$ cat src/rtl/ev22_regfile_rd2w1_pkg.sv
// EV22 register file shared definitions: widths, special register indices
// and the writable-index helper used by the write decoder and the bypass logic.
package ev22_pkg;

    localparam int DATA_W  = 16;
    localparam int NUM_GPR = 28;
    localparam int SEL_A_W = 5;
    localparam int SEL_W   = 6;
    localparam int GPR_AW  = $clog2(NUM_GPR);

    localparam logic [SEL_W-1:0] GPR_LIMIT = SEL_W'(NUM_GPR);
    localparam logic [SEL_W-1:0] PI0_IDX   = SEL_W'(28);
    localparam logic [SEL_W-1:0] PI1_IDX   = SEL_W'(29);
    localparam logic [SEL_W-1:0] PO0_IDX   = SEL_W'(30);
    localparam logic [SEL_W-1:0] PO1_IDX   = SEL_W'(31);
    localparam logic [SEL_W-1:0] WREG_IDX  = SEL_W'(34);

    // Input-port indices are read-only; everything outside the map is illegal.
    function automatic logic is_writable(input logic [SEL_W-1:0] idx);
        return (idx < GPR_LIMIT) || (idx == PO0_IDX) || (idx == PO1_IDX) || (idx == WREG_IDX);
    endfunction

endpackage

$ cat src/rtl/ev22_regfile_rd2w1_if.sv
// Bus bundle between the EV22 core (master) and its register file (slave).
interface ev22_regfile_rd2w1_if;
    import ev22_pkg::*;

    logic              Rd_En;
    logic [SEL_A_W-1:0] Sel_A;
    logic [SEL_W-1:0]  Sel_B;
    logic              Wr_En;
    logic [SEL_W-1:0]  Wr_Sel;
    logic [DATA_W-1:0] Wr_Data;
    logic [DATA_W-1:0] Port_In_0;
    logic [DATA_W-1:0] Port_In_1;
    logic [DATA_W-1:0] Data_A;
    logic [DATA_W-1:0] Data_B;
    logic              Rd_Valid;
    logic [DATA_W-1:0] Port_Out_0;
    logic [DATA_W-1:0] Port_Out_1;
    logic              Sel_Err;

    modport master (
        output Rd_En, Sel_A, Sel_B, Wr_En, Wr_Sel, Wr_Data, Port_In_0, Port_In_1,
        input  Data_A, Data_B, Rd_Valid, Port_Out_0, Port_Out_1, Sel_Err
    );

    modport slave (
        input  Rd_En, Sel_A, Sel_B, Wr_En, Wr_Sel, Wr_Data, Port_In_0, Port_In_1,
        output Data_A, Data_B, Rd_Valid, Port_Out_0, Port_Out_1, Sel_Err
    );

endinterface

$ cat src/rtl/ev22_regfile_rd2w1_sync2.sv
// Two-flop synchroniser for a bus sampled from outside the clock domain.
module ev22_sync2 #(
    parameter int WIDTH = 16
) (
    input  logic             clk,
    input  logic             reset_n,
    input  logic [WIDTH-1:0] d,
    output logic [WIDTH-1:0] q
);

    logic [WIDTH-1:0] stage1;

    // Two register stages give metastability time before the value is used.
    always_ff @(posedge clk) begin
        if (!reset_n) begin
            stage1 <= '0;
            q      <= '0;
        end else begin
            stage1 <= d;
            q      <= stage1;
        end
    end

endmodule

$ cat src/rtl/ev22_regfile_rd2w1.sv
// EV22 register file: 28 GPRs, working register, two output-port registers,
// two synchronised input ports, two registered read ports and one write port
// with write-first bypass and illegal-index flagging.
module ev22_regfile_rd2w1
    import ev22_pkg::*;
(
    input logic                  Clk,
    input logic                  Reset_n,
    ev22_regfile_rd2w1_if.slave  bus
);

    logic [DATA_W-1:0] gpr [NUM_GPR];
    logic [DATA_W-1:0] wreg;
    logic [DATA_W-1:0] po0;
    logic [DATA_W-1:0] po1;
    logic [DATA_W-1:0] pi0_sync;
    logic [DATA_W-1:0] pi1_sync;

    logic [SEL_W-1:0]  a_idx;
    logic [DATA_W-1:0] a_val;
    logic [DATA_W-1:0] b_val;
    logic              a_err;
    logic              b_err;
    logic              wr_ok;
    logic              wr_err;
    logic              byp_a;
    logic              byp_b;

    logic [DATA_W-1:0] data_a;
    logic [DATA_W-1:0] data_b;
    logic              rd_valid;
    logic              sel_err;

    ev22_sync2 #(.WIDTH(DATA_W)) u_sync_pi0 (
        .clk     (Clk),
        .reset_n (Reset_n),
        .d       (bus.Port_In_0),
        .q       (pi0_sync)
    );

    ev22_sync2 #(.WIDTH(DATA_W)) u_sync_pi1 (
        .clk     (Clk),
        .reset_n (Reset_n),
        .d       (bus.Port_In_1),
        .q       (pi1_sync)
    );

    assign a_idx  = SEL_W'(bus.Sel_A);
    assign wr_ok  = bus.Wr_En && is_writable(bus.Wr_Sel);
    assign wr_err = bus.Wr_En && !is_writable(bus.Wr_Sel);
    assign byp_a  = wr_ok && (bus.Wr_Sel == a_idx);
    assign byp_b  = wr_ok && (bus.Wr_Sel == bus.Sel_B);

    // Storage update; a write coinciding with reset is dropped.
    always_ff @(posedge Clk) begin
        if (!Reset_n) begin
            gpr  <= '{default: '0};
            wreg <= '0;
            po0  <= '0;
            po1  <= '0;
        end else if (wr_ok) begin
            if (bus.Wr_Sel < GPR_LIMIT) begin
                gpr[bus.Wr_Sel[GPR_AW-1:0]] <= bus.Wr_Data;
            end else if (bus.Wr_Sel == PO0_IDX) begin
                po0 <= bus.Wr_Data;
            end else if (bus.Wr_Sel == PO1_IDX) begin
                po1 <= bus.Wr_Data;
            end else begin
                wreg <= bus.Wr_Data;
            end
        end
    end

    // Port A read mux; the working register is not reachable from A.
    always_comb begin
        a_val = '0;
        a_err = 1'b0;
        if (a_idx < GPR_LIMIT) begin
            a_val = gpr[a_idx[GPR_AW-1:0]];
        end else begin
            case (a_idx)
                PI0_IDX: a_val = pi0_sync;
                PI1_IDX: a_val = pi1_sync;
                PO0_IDX: a_val = po0;
                PO1_IDX: a_val = po1;
                default: a_err = 1'b1;
            endcase
        end
    end

    // Port B read mux, including the working register.
    always_comb begin
        b_val = '0;
        b_err = 1'b0;
        if (bus.Sel_B < GPR_LIMIT) begin
            b_val = gpr[bus.Sel_B[GPR_AW-1:0]];
        end else begin
            case (bus.Sel_B)
                PI0_IDX:  b_val = pi0_sync;
                PI1_IDX:  b_val = pi1_sync;
                PO0_IDX:  b_val = po0;
                PO1_IDX:  b_val = po1;
                WREG_IDX: b_val = wreg;
                default:  b_err = 1'b1;
            endcase
        end
    end

    // Registered operand outputs with write-first bypass and error pulse.
    always_ff @(posedge Clk) begin
        if (!Reset_n) begin
            data_a   <= '0;
            data_b   <= '0;
            rd_valid <= 1'b0;
            sel_err  <= 1'b0;
        end else begin
            rd_valid <= bus.Rd_En;
            sel_err  <= wr_err || (bus.Rd_En && (a_err || b_err));
            if (bus.Rd_En) begin
                data_a <= byp_a ? bus.Wr_Data : a_val;
                data_b <= byp_b ? bus.Wr_Data : b_val;
            end
        end
    end

    assign bus.Data_A     = data_a;
    assign bus.Data_B     = data_b;
    assign bus.Rd_Valid   = rd_valid;
    assign bus.Sel_Err    = sel_err;
    assign bus.Port_Out_0 = po0;
    assign bus.Port_Out_1 = po1;

endmodule
$ cat src/flat_wrapper.sv
// flat-port wrapper written by rule: the top's interface ports become plain ports
module ev22_regfile_rd2w1_flat import ev22_pkg::*;
  (Clk, Reset_n, bus_Rd_En, bus_Sel_A, bus_Sel_B, bus_Wr_En, bus_Wr_Sel, bus_Wr_Data, bus_Port_In_0, bus_Port_In_1, bus_Data_A, bus_Data_B, bus_Rd_Valid, bus_Port_Out_0, bus_Port_Out_1, bus_Sel_Err);
  ev22_regfile_rd2w1_if bus_i ();
  input logic Clk;
  input logic Reset_n;
  input wire logic [$bits(bus_i.Rd_En)-1:0] bus_Rd_En;
  input wire logic [$bits(bus_i.Sel_A)-1:0] bus_Sel_A;
  input wire logic [$bits(bus_i.Sel_B)-1:0] bus_Sel_B;
  input wire logic [$bits(bus_i.Wr_En)-1:0] bus_Wr_En;
  input wire logic [$bits(bus_i.Wr_Sel)-1:0] bus_Wr_Sel;
  input wire logic [$bits(bus_i.Wr_Data)-1:0] bus_Wr_Data;
  input wire logic [$bits(bus_i.Port_In_0)-1:0] bus_Port_In_0;
  input wire logic [$bits(bus_i.Port_In_1)-1:0] bus_Port_In_1;
  output wire logic [$bits(bus_i.Data_A)-1:0] bus_Data_A;
  output wire logic [$bits(bus_i.Data_B)-1:0] bus_Data_B;
  output wire logic [$bits(bus_i.Rd_Valid)-1:0] bus_Rd_Valid;
  output wire logic [$bits(bus_i.Port_Out_0)-1:0] bus_Port_Out_0;
  output wire logic [$bits(bus_i.Port_Out_1)-1:0] bus_Port_Out_1;
  output wire logic [$bits(bus_i.Sel_Err)-1:0] bus_Sel_Err;
  assign bus_i.Rd_En = bus_Rd_En;
  assign bus_i.Sel_A = bus_Sel_A;
  assign bus_i.Sel_B = bus_Sel_B;
  assign bus_i.Wr_En = bus_Wr_En;
  assign bus_i.Wr_Sel = bus_Wr_Sel;
  assign bus_i.Wr_Data = bus_Wr_Data;
  assign bus_i.Port_In_0 = bus_Port_In_0;
  assign bus_i.Port_In_1 = bus_Port_In_1;
  assign bus_Data_A = bus_i.Data_A;
  assign bus_Data_B = bus_i.Data_B;
  assign bus_Rd_Valid = bus_i.Rd_Valid;
  assign bus_Port_Out_0 = bus_i.Port_Out_0;
  assign bus_Port_Out_1 = bus_i.Port_Out_1;
  assign bus_Sel_Err = bus_i.Sel_Err;
  ev22_regfile_rd2w1 u_core (.Clk(Clk), .Reset_n(Reset_n), .bus(bus_i));
endmodule
$ cat config.mk
export PLATFORM = ihp-sg13g2
export DESIGN_NAME = ev22_regfile_rd2w1_flat
export DESIGN_NICKNAME = d
export VERILOG_FILES = /design/src/rtl/ev22_regfile_rd2w1_pkg.sv /design/src/rtl/ev22_regfile_rd2w1_if.sv /design/src/rtl/ev22_regfile_rd2w1_sync2.sv /design/src/rtl/ev22_regfile_rd2w1.sv /design/src/flat_wrapper.sv
export SDC_FILE = /design/constraint.sdc
export NUM_CORES = 2
export LEC_CHECK = 0
export BUFFER_PORTS_ARGS = -buffer_cell sg13g2_buf_4
export CELL_PAD_IN_SITES_DETAIL_PLACEMENT = 1
export CELL_PAD_IN_SITES_GLOBAL_PLACEMENT = 1
export CORE_ASPECT_RATIO = 0.5
export CORE_UTILIZATION = 51
export CTS_CLUSTER_DIAMETER = 200
export DETAILED_ROUTE_END_ITERATION = 8
export PLACE_DENSITY = 0.82
export SYNTH_ARGS = -nofsm -noshare
export SYNTH_HDL_FRONTEND = slang
export SYNTH_SLANG_ARGS = --single-unit
$ cat constraint.sdc
create_clock -name Clk -period 1.5 [get_ports Clk]
set_input_delay 0.075 -clock Clk [delete_from_list [all_inputs] [get_ports Clk]]
set_output_delay 0.075 -clock Clk [all_outputs]
set_load 0.02 [all_outputs]
==> flow_summary_export.csv <==
group,metric,value,unit
setup_path,critPathSlowestCell,"a221oi_1",
floorplanning,die_h,283,microns
sta,max_freq,651,MHz
clock_tree,cts.repair.resized,0,
pwr,power_leakage,2800,nW
grt,grt_overflow_total,0,
floorplanning,rows,65,
grt,grt.busiest_layer,"Metal2",
synth,synth_cell_type_count,39,
sta,final.setup.tns,-0.0369,ns
cells_and_area,syn2layout_area_growth,22.8,%
synth,netlist_top_cells_count,"594 x dfrbpq_1, 457 x nand2_1, 427 x a21oi_1",
setup_path,start_kind,"primary input",
setup_path,reg2reg_slack,0.04,ns
synth,synth_top_cell_by_area,"dfrbpq_1",
synth,synth_cells,3487,
synth,synth.top_cell.area_share,0.463,
drt,drtAntennaViolNets,0,
sta,drv_fanout,1,
hold_path,hp-class,"in2reg",
pwr,internal_power,32.5,mW
clock_tree,cts_max_level,4,
grt,grt_pass1_wl,286000,microns
setup_path,r2r_end,"u_core.bus.Data_B[5]$_SDFFE_PN0P_",
grt,metal2_usage,0.393,
setup_path,required,1.70,ns
clock_tree,cts_tree,"done",
sta,setup_ws,-0.0369,ns
drt,vias,32600,
synth,yosysWarnings,1,
hold_path,hold_depth,5,
setup_path,r2r-start,"u_core.gpr[21]$_SDFFE_PN0P_",
sta,slew_headroom,0.798,
sta,hold_violations,0,
synth,ys_seq_area_frac,0.463,
sta,finalCriticalPeriod,1.54,ns
clock_tree,cts_setup_buffers,0,
synth,avgSynthCellArea,18.0,sq um
pwr,p_sw,7.26,mW
placed_design,dp_slack,-0.235,ns
outcome,violations,"fanout limit, setup timing",
clock_tree,clockRootBuffer,"buf_16",
cells_and_area,fillCellCount,7609,
setup_path,crit_chain,"buf_4 -> buf_4 -> buf_2 -> nand2_1 -> nand4_1 -> a221oi_1 -> a22oi_1 -> and4_1 -> a21oi_1",
placed_design,dp_hpwl,146000,microns
clock_tree,cts_buffers,92,
grt,grt_max_degree,17,
sta,post-route-period-util,1.02,
grt,grt_pass1_vias,32500,
synth,ys.flop_type,"dfrbpq_1",
pwr,ir_drop,0.0269,V
floorplanning,dieArea,151000,sq um
drt,wl_per_cell,43.1,microns
synth,yosysMostFrequentCell,"dfrbpq_1",
pwr,sw_frac_of_total,0.183,
cells_and_area,drive_gt1_frac,0.122,
floorplanning,num_io_pins,135,
placed_design,port_buffers,134,
grt,grt_use_total,0.168,
synth,syn-cell-area,62900,sq um
outcome,status,"finished with violations",
clock_tree,clk_latency,0.34,ns
cells_and_area,nNetsFinal,4710,
sta,drv_slew,0,
setup_path,crit_type,"in2reg",
clock_tree,path_clk_slew,0.03,ns
drt,metal4WireLength,14400,microns
pwr,finalPower,39.7,mW
synth,ys_ff_latch,594,
setup_path,crit_arrival,1.74,ns
sta,worstMarginPinSlew,0.507,ns
sta,fin_skew,0.00885,ns
drt,post-route-drc-count,0,
floorplanning,tap-cell-count,0,
drt,vias_per_cell,7.01,
setup_path,reg2reg_depth,6,
sta,setup_viol,1,
hold_path,hold_end,"u_core.bus.Sel_Err$_SDFF_PN0_",
placed_design,place.gp.congestion,0.539,
clock_tree,cts_max_path_buffers,3,
setup_path,cp_max_fo,8,
pwr,p_per_area,515,nW/um^2
drt,wirelength,200000,microns
drt,dr.pass1.iters,5,
floorplanning,initial_core_util,0.516,
pwr,p_comb_frac,0.077,
setup_path,critPathMostFrequentCell,"buf_4",
clock_tree,clock-sinks,594,
sta,rsz0062_at_grt,"false",
drt,dr.first_iter.drc_count,2966,
floorplanning,coreArea,122000,sq um
grt,use_metal3,0.276,
floorplanning,die-width,531,microns
setup_path,end_kind,"flip-flop",
synth,synthTopCellsByArea,"dfrbpq_1 46%, mux4_1 10%, mux2_1 6.2%, a21oi_1 6.2%, nand2_1 5.3%",
grt,grt_antenna_before_repair,0,
hold_path,hp-start,"bus_Wr_En",
pwr,seq_power_share,0.547,
flow_run,max-cap-violations,0,
cells_and_area,diodes,0,
drt,wl_metal3,90600,microns
grt,use_metal4,0.0115,
pwr,p_clk_frac,0.376,
setup_path,slowest_delay,0.40,ns
drt,wl_metal2,94100,microns
## sequential cells by signal (all words and copies together), names as in the netlist
| signal | flops |
|---|---|
| u_core.bus.Port_Out_0 | 16 |
| u_core.bus.Sel_Err | 1 |
| u_core.u_sync_pi1.q | 16 |
| u_core.gpr | 448 |
| u_core.bus.Data_B | 16 |
| u_core.bus.Data_A | 16 |
| u_core.wreg | 16 |
| u_core.u_sync_pi1.stage1 | 16 |
| u_core.bus.Rd_Valid | 1 |
| u_core.u_sync_pi0.stage1 | 16 |
| u_core.bus.Port_Out_1 | 16 |
| u_core.u_sync_pi0.q | 16 |
## timing repair
item,CTS,global route
hold buffers,49,0
endpoints found under the setup margin,0,1
endpoints found under the hold margin,78,0
## power groups by stage
stage	clock network [mW]	logic, mW	registers, mW
CTS	14.7	2.89	21.7
global placement	0	2.72	21.9
finish	14.9	3.04	21.7
global route	15.4	3.19	21.7
floorplan	0	1.73	21.9
detailed placement	0	2.78	21.9
## metal layers
metal,share of wire,vias up
Metal1,-,14700
Metal2,0.47,15900
Metal3,0.45,1873
Metal4,0.072,102
Metal5,0.0060,-
## how the worst max path moves through the flow
stage / end / cells past startpoint / from
floorplan: u_core.bus.Data_B[9]$_SDFFE_PN0P_ / 7 / bus_Sel_B[0]
detailed placement: u_core.bus.Data_B[5]$_SDFFE_PN0P_ / 9 / bus_Sel_B[3]
finish: u_core.bus.Data_B[5]$_SDFFE_PN0P_ / 9 / bus_Sel_B[3]
global route: u_core.bus.Data_B[5]$_SDFFE_PN0P_ / 6 / u_core.gpr[21]$_SDFFE_PN0P_
global placement: u_core.bus.Data_B[5]$_SDFFE_PN0P_ / 9 / bus_Sel_B[3]
CTS: u_core.bus.Data_B[5]$_SDFFE_PN0P_ / 6 / u_core.gpr[21]$_SDFFE_PN0P_
## placed cells by master (no fill, tap or decap), types with 6 or more instances in the layout
cell / Yosys / layout
dlygate4sd3_1: 0 / 49
buf_4: 59 / 185
buf_8: 32 / 84
a221oi_1: 30 / 30
inv_1: 14 / 14
mux2_1: 216 / 216
nand3_1: 104 / 104
and3_1: 7 / 7
mux4_1: 173 / 173
dfrbpq_1: 594 / 594
nor2b_1: 14 / 14
a22oi_1: 99 / 99
buf_1: 190 / 418
tiehi: 1 / 594
and4_1: 13 / 13
nand2_1: 457 / 457
buf_16: 9 / 106
buf_2: 135 / 148
nor3_1: 17 / 17
nand4_1: 23 / 23
a21oi_1: 427 / 427
xnor2_1: 6 / 6
nor2_1: 82 / 82
o21ai_1: 334 / 334
a21oi_2: 16 / 16
nor4_1: 18 / 18
and2_1: 172 / 172
nand2_2: 17 / 17
nand2b_1: 200 / 200
## through the flow
| step | cells | hold WS, ns | instance area [sq um] | util |
|---|---|---|---|---|
| 5_1_grt | 4645 | 0.0521 | 77200 | 0.634 |
| 2_1_floorplan | 4080 | 0.166 | 67200 | - |
| 4_1_cts | 4645 | 0.0167 | 77200 | 0.634 |
| 3_5_place_dp | 4498 | 0.231 | 71900 | 0.590 |
| 3_3_place_gp | 4497 | 0.230 | 71900 | 0.590 |
| 6_report | 4645 | 0.0894 | 77200 | 0.634 |
## kinds of logic after synthesis
group,synth area share
other,0.000115
muxes,0.167
xor gates and xnor gates,0.00231
buffers and inverters,0.0748
and+or+nand+nor,0.155
DFF,0.463
AOI/OAI and AO/OA,0.138
## worst max-delay path, delay by kind of cell
family	cells	cell delay, ns
AO/OA/AOI/OAI	3	0.77
buffers and inverters	3	0.35
AND/OR/NAND/NOR	3	0.55
## layout make-up
class | count | area (sq um) | share of cell area
clock buffer | 98 | 4450 | 0.0576
inverter | 14 | 76.2 | 0.000987
multi-input combinational | 2453 | 29000 | 0.376
sequential | 594 | 29100 | 0.377
tie | 594 | 4310 | 0.0559
timing repair buffer | 892 | 10200 | 0.132
Power figures use the tool's default switching activity.
